[src/rtl/fp_mult_pipe_if.sv]
// Operand/result handshake bundle for the pipelined FP multiplier.
// master drives operands and result acceptance; slave is the multiplier.
interface fp_mult_pipe_if #(
    parameter int EXP_W = 8,
    parameter int MAN_W = 23
);
    localparam int W = 1 + EXP_W + MAN_W;

    logic         in_valid;
    logic         in_ready;
    logic [W-1:0] a;
    logic [W-1:0] b;
    logic         rm;
    logic         out_valid;
    logic         out_ready;
    logic [W-1:0] result;
    logic [4:0]   flags;

    modport master (
        output in_valid, a, b, rm, out_ready,
        input  in_ready, out_valid, result, flags
    );

    modport slave (
        input  in_valid, a, b, rm, out_ready,
        output in_ready, out_valid, result, flags
    );
endinterface

[src/rtl/fp_mult_pipe.sv]
// Parametrised IEEE-754 multiplier: unpack/classify, multiply, round/pack.
// Three register stages, whole-pipe stall on output backpressure.
module fp_mult_pipe #(
    parameter int EXP_W = 8,
    parameter int MAN_W = 23
) (
    input  logic          clk,
    input  logic          reset,
    fp_mult_pipe_if.slave io
);
    localparam int W  = 1 + EXP_W + MAN_W;
    localparam int P  = 2 * MAN_W + 2;
    localparam int EW = EXP_W + 2;

    localparam logic [EXP_W-1:0] E_ONES = '1;
    localparam logic [EXP_W-1:0] E_MAXF = E_ONES - EXP_W'(1);
    localparam logic [EW-1:0]    BIAS   = EW'((1 << (EXP_W - 1)) - 1);
    localparam logic [EW-1:0]    EMAX   = EW'((1 << EXP_W) - 1);
    localparam logic [EW-1:0]    E_ONE  = EW'(1);
    localparam logic [W-1:0]     QNAN   =
        {1'b0, E_ONES, 1'b1, {(MAN_W-1){1'b0}}};

    typedef struct packed {
        logic             v;
        logic             sgn;
        logic             rm;
        logic             spec;
        logic [W-1:0]     sres;
        logic [4:0]       sflg;
        logic [MAN_W:0]   ma;
        logic [MAN_W:0]   mb;
        logic [EXP_W-1:0] ea;
        logic [EXP_W-1:0] eb;
    } s1_t;

    typedef struct packed {
        logic         v;
        logic         sgn;
        logic         rm;
        logic         spec;
        logic [W-1:0] sres;
        logic [4:0]   sflg;
        logic [P-1:0] prod;
        logic [EW-1:0] esum;
    } s2_t;

    s1_t          s1_d, s1_q;
    s2_t          s2_d, s2_q;
    logic [W-1:0] res_d, res_q;
    logic [4:0]   flg_d, flg_q;
    logic         vld_q;
    logic         adv;

    assign adv          = !(vld_q && !io.out_ready);
    assign io.in_ready  = adv;
    assign io.out_valid = vld_q;
    assign io.result    = res_q;
    assign io.flags     = flg_q;

    logic [EXP_W-1:0] ea, eb;
    logic [MAN_W-1:0] fa, fb;
    logic a_nan, b_nan, a_snan, b_snan;
    logic a_inf, b_inf, a_zero, b_zero;

    assign ea     = io.a[W-2:MAN_W];
    assign eb     = io.b[W-2:MAN_W];
    assign fa     = io.a[MAN_W-1:0];
    assign fb     = io.b[MAN_W-1:0];
    assign a_nan  = (ea == E_ONES) && (fa != '0);
    assign b_nan  = (eb == E_ONES) && (fb != '0);
    assign a_snan = a_nan && !fa[MAN_W-1];
    assign b_snan = b_nan && !fb[MAN_W-1];
    assign a_inf  = (ea == E_ONES) && (fa == '0);
    assign b_inf  = (eb == E_ONES) && (fb == '0);
    // Zero exponent covers subnormals too: they are flushed to zero.
    assign a_zero = (ea == '0);
    assign b_zero = (eb == '0);

    always_comb begin
        s1_d      = '0;
        s1_d.v    = io.in_valid;
        s1_d.sgn  = io.a[W-1] ^ io.b[W-1];
        s1_d.rm   = io.rm;
        s1_d.ma   = {1'b1, fa};
        s1_d.mb   = {1'b1, fb};
        s1_d.ea   = ea;
        s1_d.eb   = eb;
        if (a_nan || b_nan) begin
            s1_d.spec = 1'b1;
            s1_d.sres = QNAN;
            s1_d.sflg = {a_snan || b_snan, 4'b0};
        end else if ((a_inf && b_zero) || (b_inf && a_zero)) begin
            s1_d.spec = 1'b1;
            s1_d.sres = QNAN;
            s1_d.sflg = 5'b10000;
        end else if (a_inf || b_inf) begin
            s1_d.spec = 1'b1;
            s1_d.sres = {s1_d.sgn, E_ONES, {MAN_W{1'b0}}};
        end else if (a_zero || b_zero) begin
            s1_d.spec = 1'b1;
            s1_d.sres = {s1_d.sgn, {(W-1){1'b0}}};
        end
    end

    always_comb begin
        s2_d      = '0;
        s2_d.v    = s1_q.v;
        s2_d.sgn  = s1_q.sgn;
        s2_d.rm   = s1_q.rm;
        s2_d.spec = s1_q.spec;
        s2_d.sres = s1_q.sres;
        s2_d.sflg = s1_q.sflg;
        s2_d.prod = P'(s1_q.ma) * P'(s1_q.mb);
        s2_d.esum = EW'(s1_q.ea) + EW'(s1_q.eb) - BIAS;
    end

    logic             msb, g, st, up;
    logic [MAN_W-1:0] frac;
    logic [MAN_W:0]   frac_r;
    logic [EW-1:0]    exp_n, exp_r;

    assign msb    = s2_q.prod[P-1];
    assign frac   = msb ? s2_q.prod[2*MAN_W:MAN_W+1]
                        : s2_q.prod[2*MAN_W-1:MAN_W];
    assign g      = msb ? s2_q.prod[MAN_W] : s2_q.prod[MAN_W-1];
    assign st     = msb ? |s2_q.prod[MAN_W-1:0]
                        : |s2_q.prod[MAN_W-2:0];
    assign up     = !s2_q.rm && g && (st || frac[0]);
    assign exp_n  = s2_q.esum + EW'(msb);
    assign frac_r = {1'b0, frac} + (MAN_W+1)'(up);
    assign exp_r  = exp_n + EW'(frac_r[MAN_W]);

    always_comb begin
        res_d = {s2_q.sgn, exp_r[EXP_W-1:0], frac_r[MAN_W-1:0]};
        flg_d = {4'b0, g || st};
        if (s2_q.spec) begin
            res_d = s2_q.sres;
            flg_d = s2_q.sflg;
        end else if ($signed(exp_n) < $signed(E_ONE)) begin
            res_d = {s2_q.sgn, {(W-1){1'b0}}};
            flg_d = 5'b00011;
        end else if ($signed(exp_r) >= $signed(EMAX)) begin
            flg_d = 5'b00101;
            res_d = s2_q.rm ? {s2_q.sgn, E_MAXF, {MAN_W{1'b1}}}
                            : {s2_q.sgn, E_ONES, {MAN_W{1'b0}}};
        end
    end

    always_ff @(posedge clk or posedge reset) begin
        if (reset) begin
            s1_q  <= '0;
            s2_q  <= '0;
            vld_q <= 1'b0;
            res_q <= '0;
            flg_q <= '0;
        end else if (adv) begin
            if (io.in_valid) s1_q <= s1_d;
            else             s1_q.v <= 1'b0;
            if (s1_q.v) s2_q <= s2_d;
            else        s2_q.v <= 1'b0;
            vld_q <= s2_q.v;
            if (s2_q.v) begin
                res_q <= res_d;
                flg_q <= flg_d;
            end
        end
    end
endmodule

[src/flat_wrapper.sv]
// flat-port wrapper written by rule: the top's interface ports become plain ports
module fp_mult_pipe_flat 
#(
    parameter int EXP_W = 8,
    parameter int MAN_W = 23
)
  (clk, reset, io_in_valid, io_a, io_b, io_rm, io_out_ready, io_in_ready, io_out_valid, io_result, io_flags);
  fp_mult_pipe_if #(.EXP_W(EXP_W), .MAN_W(MAN_W)) io_i ();
  input  logic clk;
  input  logic reset;
  input wire logic [$bits(io_i.in_valid)-1:0] io_in_valid;
  input wire logic [$bits(io_i.a)-1:0] io_a;
  input wire logic [$bits(io_i.b)-1:0] io_b;
  input wire logic [$bits(io_i.rm)-1:0] io_rm;
  input wire logic [$bits(io_i.out_ready)-1:0] io_out_ready;
  output wire logic [$bits(io_i.in_ready)-1:0] io_in_ready;
  output wire logic [$bits(io_i.out_valid)-1:0] io_out_valid;
  output wire logic [$bits(io_i.result)-1:0] io_result;
  output wire logic [$bits(io_i.flags)-1:0] io_flags;
  assign io_i.in_valid = io_in_valid;
  assign io_i.a = io_a;
  assign io_i.b = io_b;
  assign io_i.rm = io_rm;
  assign io_i.out_ready = io_out_ready;
  assign io_in_ready = io_i.in_ready;
  assign io_out_valid = io_i.out_valid;
  assign io_result = io_i.result;
  assign io_flags = io_i.flags;
  fp_mult_pipe #(.EXP_W(EXP_W), .MAN_W(MAN_W)) u_core (.clk(clk), .reset(reset), .io(io_i));
endmodule
[config.mk]
export PLATFORM = asap7
export DESIGN_NAME = fp_mult_pipe_flat
export DESIGN_NICKNAME = d
export VERILOG_FILES = /design/src/rtl/fp_mult_pipe_if.sv /design/src/rtl/fp_mult_pipe.sv /design/src/flat_wrapper.sv
export SDC_FILE = /design/constraint.sdc
export NUM_CORES = 2
export LEC_CHECK = 0
export BUFFER_PORTS_ARGS = -buffer_cell BUFx2_ASAP7_75t_R
export CAP_MARGIN = 20
export CORE_ASPECT_RATIO = 1.1
export CORE_UTILIZATION = 68
export CORNER = TC
export DETAILED_ROUTE_END_ITERATION = 12
export GPL_TIMING_DRIVEN = 0
export PLACE_DENSITY = 0.94
export SYNTH_ARGS = -nofsm -noshare
export SYNTH_HDL_FRONTEND = slang
export SYNTH_SLANG_ARGS = --single-unit
[constraint.sdc]
# times in ps, capacitances in fF
create_clock -name clk -period 2790 [get_ports clk]
set_input_delay 418.5 -clock clk [delete_from_list [all_inputs] [get_ports clk]]
set_output_delay 418.5 -clock clk [all_outputs]
set_load 1 [all_outputs]
---- Yosys cells after proc, flatten, opt, wreduce, memory -nomap -nowiden ----
Index checks and enable logic that the tools add are counted.
storage, ports and cells
  memory bits (read-only) ................. 0
  register bits after elaboration ......... 242
  bits in latches ......................... 0
  input bits .............................. 69
  RAM bits ................................ 0
  output and inout bits ................... 39
  logic and storage cells ................. 84
  memories ................................ 0
cells by class
  $add $sub $neg .......................... 5
  equality and inequality tests ........... 2
  multipliers ............................. 1
  shifts and indexed selects .............. 0
  magnitude comparators ................... 2
  bitwise gates (word level) .............. 2
  reductions and logical operators ........ 34
  divide/modulo/power cells ............... 0
  multiplexer cells ....................... 17
operator list
  operator                                                                              number
  33-bit 2-to-1 mux                                                                     3
  31-bit 2-to-1 mux                                                                     2
  24-bit by 24-bit multiplier with 48-bit output                                        1
  23-bit zero test                                                                      2
  23-bit nonzero test                                                                   2
  38-bit 2-to-1 mux                                                                     1
  32-bit 2-to-1 mux                                                                     1
  23-bit by 1-bit adder with 24-bit output                                              1
  24-bit 2-to-1 mux                                                                     1
  23-bit 2-to-1 mux                                                                     1
  23-bit OR reduction                                                                   1
  22-bit OR reduction                                                                   1
  10-bit by 1-bit adder with 10-bit output                                              2
  8-bit equality test, second input constant                                            2
  8-bit zero test                                                                       2
  5-bit 2-to-1 mux                                                                      3
  1-bit logical AND                                                                     11
  10-bit by 9-bit greater-or-equal comparator with 1-bit output, second input constant  1
  10-bit by 2-bit < comparator with 1-bit output, second input constant                 1
  10-bit by 7-bit subtractor with 10-bit output, second input constant                  1
  8-bit by 8-bit adder with 9-bit output                                                1
  1-bit logical OR                                                                      7
  2-bit AND reduction                                                                   3
  1-bit zero test                                                                       5
  4 further kinds                                                                       7

---- Logic depth before layout (Yosys ltp) ----
  word-level depth ........................ 10
  mapped depth ............................ 28
  gate-level depth less buffers ........... 26

---- Worst setup path after synthesis ----
No wires, ideal clock.
  path type ............................... register to register
  from .................................... register u_core.s1_q[40] (netlist name)
  to ...................................... register u_core.s2_q[51] (netlist name)
  cell stages (with the launch flop) ...... 25
  arrival ................................. 949.9 ps
  path buffers ............................ 3
  setup slack ............................. 1820.8 ps
  clock period less this slack ............ 969.2 ps
  data required time ...................... 2770.7 ps
  path through ............................ DFFASRHQNx1 BUFx2 BUFx2 BUFx2 NOR2x1 FAx1 INVx1 FAx1 OR3x1 INVx1 FAx1 XOR2x2 FAx1 INVx1 FAx1 XNOR2x2 OR3x1 OA211x2 AO21x1 OA211x2 OA31x2 OA21x2 OA211x2 XNOR2x2 AO21x1
on the way
  cells in the longest elaborated chain, start to end .. 1
RTL lines
  item                                            RTL line             RTL
  start, declared                                 fp_mult_pipe.sv:47   s1_t s1_d, s1_q;
  24-bit by 24-bit multiplier with 48-bit output  fp_mult_pipe.sv:113  s2_d.prod = P'(s1_q.ma) * P'(s1_q.mb);
  end, declared                                   fp_mult_pipe.sv:48   s2_t s2_d, s2_q;
Every way passes these cells.
A chain may end at the register's enable or synchronous reset.

---- Final worst setup path ----
  from .................................... register u_core.s1_q[39] (netlist name)
  to ...................................... register u_core.s2_q[52] (netlist name)
The elaborated chain is that of the path after synthesis.

==> impl_metrics.yaml <==
floorplanning:
  start_util: 0.6881
  ioPinCount: 108
  die_w_um: 25.31
  die_h_um: 27.64
  core_sq_um: 590.7
  rows: 94
  dieArea_sq_um: 699.6
yosys:
  synth-seq-cells: 174
  yosysWarnings: 1
  ys.flop_type: "DFFASRHQNx1"
  synth_cell_types: 42
  async_flop_share: 1.000
  synthCells: 3572
  avgSynthCellArea_sq_um: 0.1138
  ys_seq_area_frac: 0.1623
  synth_area_sq_um: 406.5
timing:
  tns_ps: 0
  period_needed_ps: 1163
  max_freq_mhz: 859.8
  hold_viol_final: 0
  post-route-period-util: 0.4169
  tightest_slew_ps: 167.6
  maxSlewViolCount: 0
  fin_skew_ps: 15.23
  max_slew_margin: 0.4764
  rsz0062_at_grt: "false"
  setup_viol: 0
layout:
  final_common_cell: "INVx1"
  n_antenna_cell: 0
  layout.nets: 4417
  final_cell_mix: "INVx1 (909), NOR2x1 (603), FAx1 (475), BUFx2 (308)"
  n_fill_cell: 2332
  syn_to_final_growth_pct: 7.558
  drive_gt1_frac: 0.2653
  fin_area_sq_um: 437.2
clock_network:
  cts_inserted_buffers: 17
  cts_tree: "built"
  insertion_delay_ps: 91
  cts_setup_buffers: 0
  cts_resized: 0
  clkSinkCount: 174
  htree_levels: 4
  cts-root-buf: "BUFx8"
  path_clk_slew_ps: 15
  clk_path_buf_depth: 2
  cts_hold_buf: 0
drt:
  ant_nets: 0
  wl_per_cell_um: 2.338
  top_layer_used: "M7"
  drt_wl_total_mm: 9.523
  firstDrtPassIters: 5
  drtIter0Drc: 820
  drc: 0
  vias: 30190
  route.m4.wl_mm: 1.633
  wl_m3_mm: 5.050
  m2_length_mm: 2.242
  avgViaCountPerCell: 7.410
setup_path:
  cp_top_family: "adder cells"
  r2r-start: "u_core.s1_q[39]$_DFFE_PP0P_"
  r2r_setup_slack_ps: 1627
  crit_arrival_ps: 1226
  critPathSlowestCell: "FAx1"
  timing_worst_setup_path_type: "register to register"
  end_kind: "register"
  required_ps: 2853
  cp_num_buf_inv: 10
  worstSetupStartpointType: "register"
  cp_common_cell: "FAx1"
  worstRegToRegCells: 27
  cp_slowest_stage_delay_ps: 119
  critPathMaxFanout: 10
  worstReg2RegEnd: "u_core.s2_q[52]$_DFFE_PP0P_"
placement:
  io_buffers: 106
  post_dp_cell_area_sq_um: 428.6
  place.gp.congestion: 0.6556
  dpl.hpwl_mm: 7.873
global_routing:
  grt_pass1_vias: 29250
  gr-total-overflow: 0
  grt_pass1_wl_mm: 15.13
  grt_max_degree: 50
  grt.total_usage: 0.1704
hold_path:
  holdPathEnd: "u_core.s2_q[10]$_DFFE_PP0P_"
  worstHoldStart: "u_core.s2_q[10]$_DFFE_PP0P_"
  holdPathStages: 1
  min_path_type: "register to register"
outcome:
  outcome: "finished clean"
run:
  maxCapViolations: 0
[final cells by class]
type	instances	area, sq um	area share
plain buffers	207	15.40	0.03522
clock buffers	22	6.269	0.01434
clock inverters	10	2.318	0.005302
inverters	910	39.85	0.09114
multi-input cells	2279	285.2	0.6524
flip-flops and latches	174	65.96	0.1509
well taps	188	5.482	0.01254
tie cells	175	7.655	0.01751
repair buffers	109	9.040	0.02068
[flip-flops by register name, summed over array words and instances (netlist names)]
signal and cells:
u_core.s1_q 71, u_core.s2_q 65, u_core.msb 1, u_core.io.flags 4, u_core.io.out_valid 1, u_core.io.result 32
[worst max-delay path by stage]
stage	start	end	slack (ps)	cells after the start
6_report	u_core.s1_q[39]$_DFFE_PP0P_	u_core.s2_q[52]$_DFFE_PP0P_	1627	27
5_1_grt	u_core.s1_q[39]$_DFFE_PP0P_	u_core.s2_q[52]$_DFFE_PP0P_	1606	27
4_1_cts	u_core.s1_q[39]$_DFFE_PP0P_	u_core.s2_q[52]$_DFFE_PP0P_	1671	27
3_5_place_dp	u_core.s1_q[39]$_DFFE_PP0P_	u_core.s2_q[52]$_DFFE_PP0P_	1686	27
3_3_place_gp	u_core.s1_q[39]$_DFFE_PP0P_	u_core.s2_q[52]$_DFFE_PP0P_	1706	27
2_1_floorplan	u_core.s1_q[40]$_DFFE_PP0P_	u_core.s2_q[51]$_DFFE_PP0P_	1821	24
[cell usage after synthesis, drive strengths merged (27+ instances only)]
master / count / area share
OAI21: 27 / 0.0077
OR4: 30 / 0.0075
AO21: 89 / 0.019
NAND2: 143 / 0.031
AND2: 95 / 0.020
XOR2: 88 / 0.035
INV: 910 / 0.098
OR3: 74 / 0.016
BUF: 207 / 0.038
OA21: 139 / 0.035
FA: 475 / 0.24
NOR2: 603 / 0.13
OR2: 121 / 0.026
MAJ: 48 / 0.015
XNOR2: 150 / 0.059
AND3: 29 / 0.0062
DFFASRHQN: 174 / 0.16
[stage by stage]
stage                     worst slack (ps)  instances  hold WS (ps)  utilization
final                                 1627       4074         56.26       0.7401
after CTS                             1671       4074         56.07       0.7401
after floorplan                       1821       3745         53.41            -
after global placement                1706       4039         55.89       0.7233
after global routing                  1606       4074         57.59       0.7401
after detailed placement              1686       4042         56.30       0.7256
[cells by family (layout without fill, tap and decap cells)]
family / Yosys count / in the layout / synth area share
other: 2 / 175 / 0.0002152
DFF: 174 / 174 / 0.1623
and+or+nand+nor: 1138 / 1138 / 0.2499
buffers and inverters: 1117 / 1258 / 0.1358
xor gates and xnor gates: 238 / 238 / 0.09391
adders and majority gates: 523 / 523 / 0.2540
AOI/OAI and AO/OA: 380 / 380 / 0.1038
[routing by layer]
layer,GRT usage,vias to the layer above
M5,0.05535,22
M6,0.005052,2
M1,-,9913
M4,0.05510,434
M2,0.3404,16570
M7,0.005259,-
M3,0.3750,3250
Power is left out: the tool's default activity adds up to more than one toggle a clock period on the data nets, which glitch-free logic cannot reach.
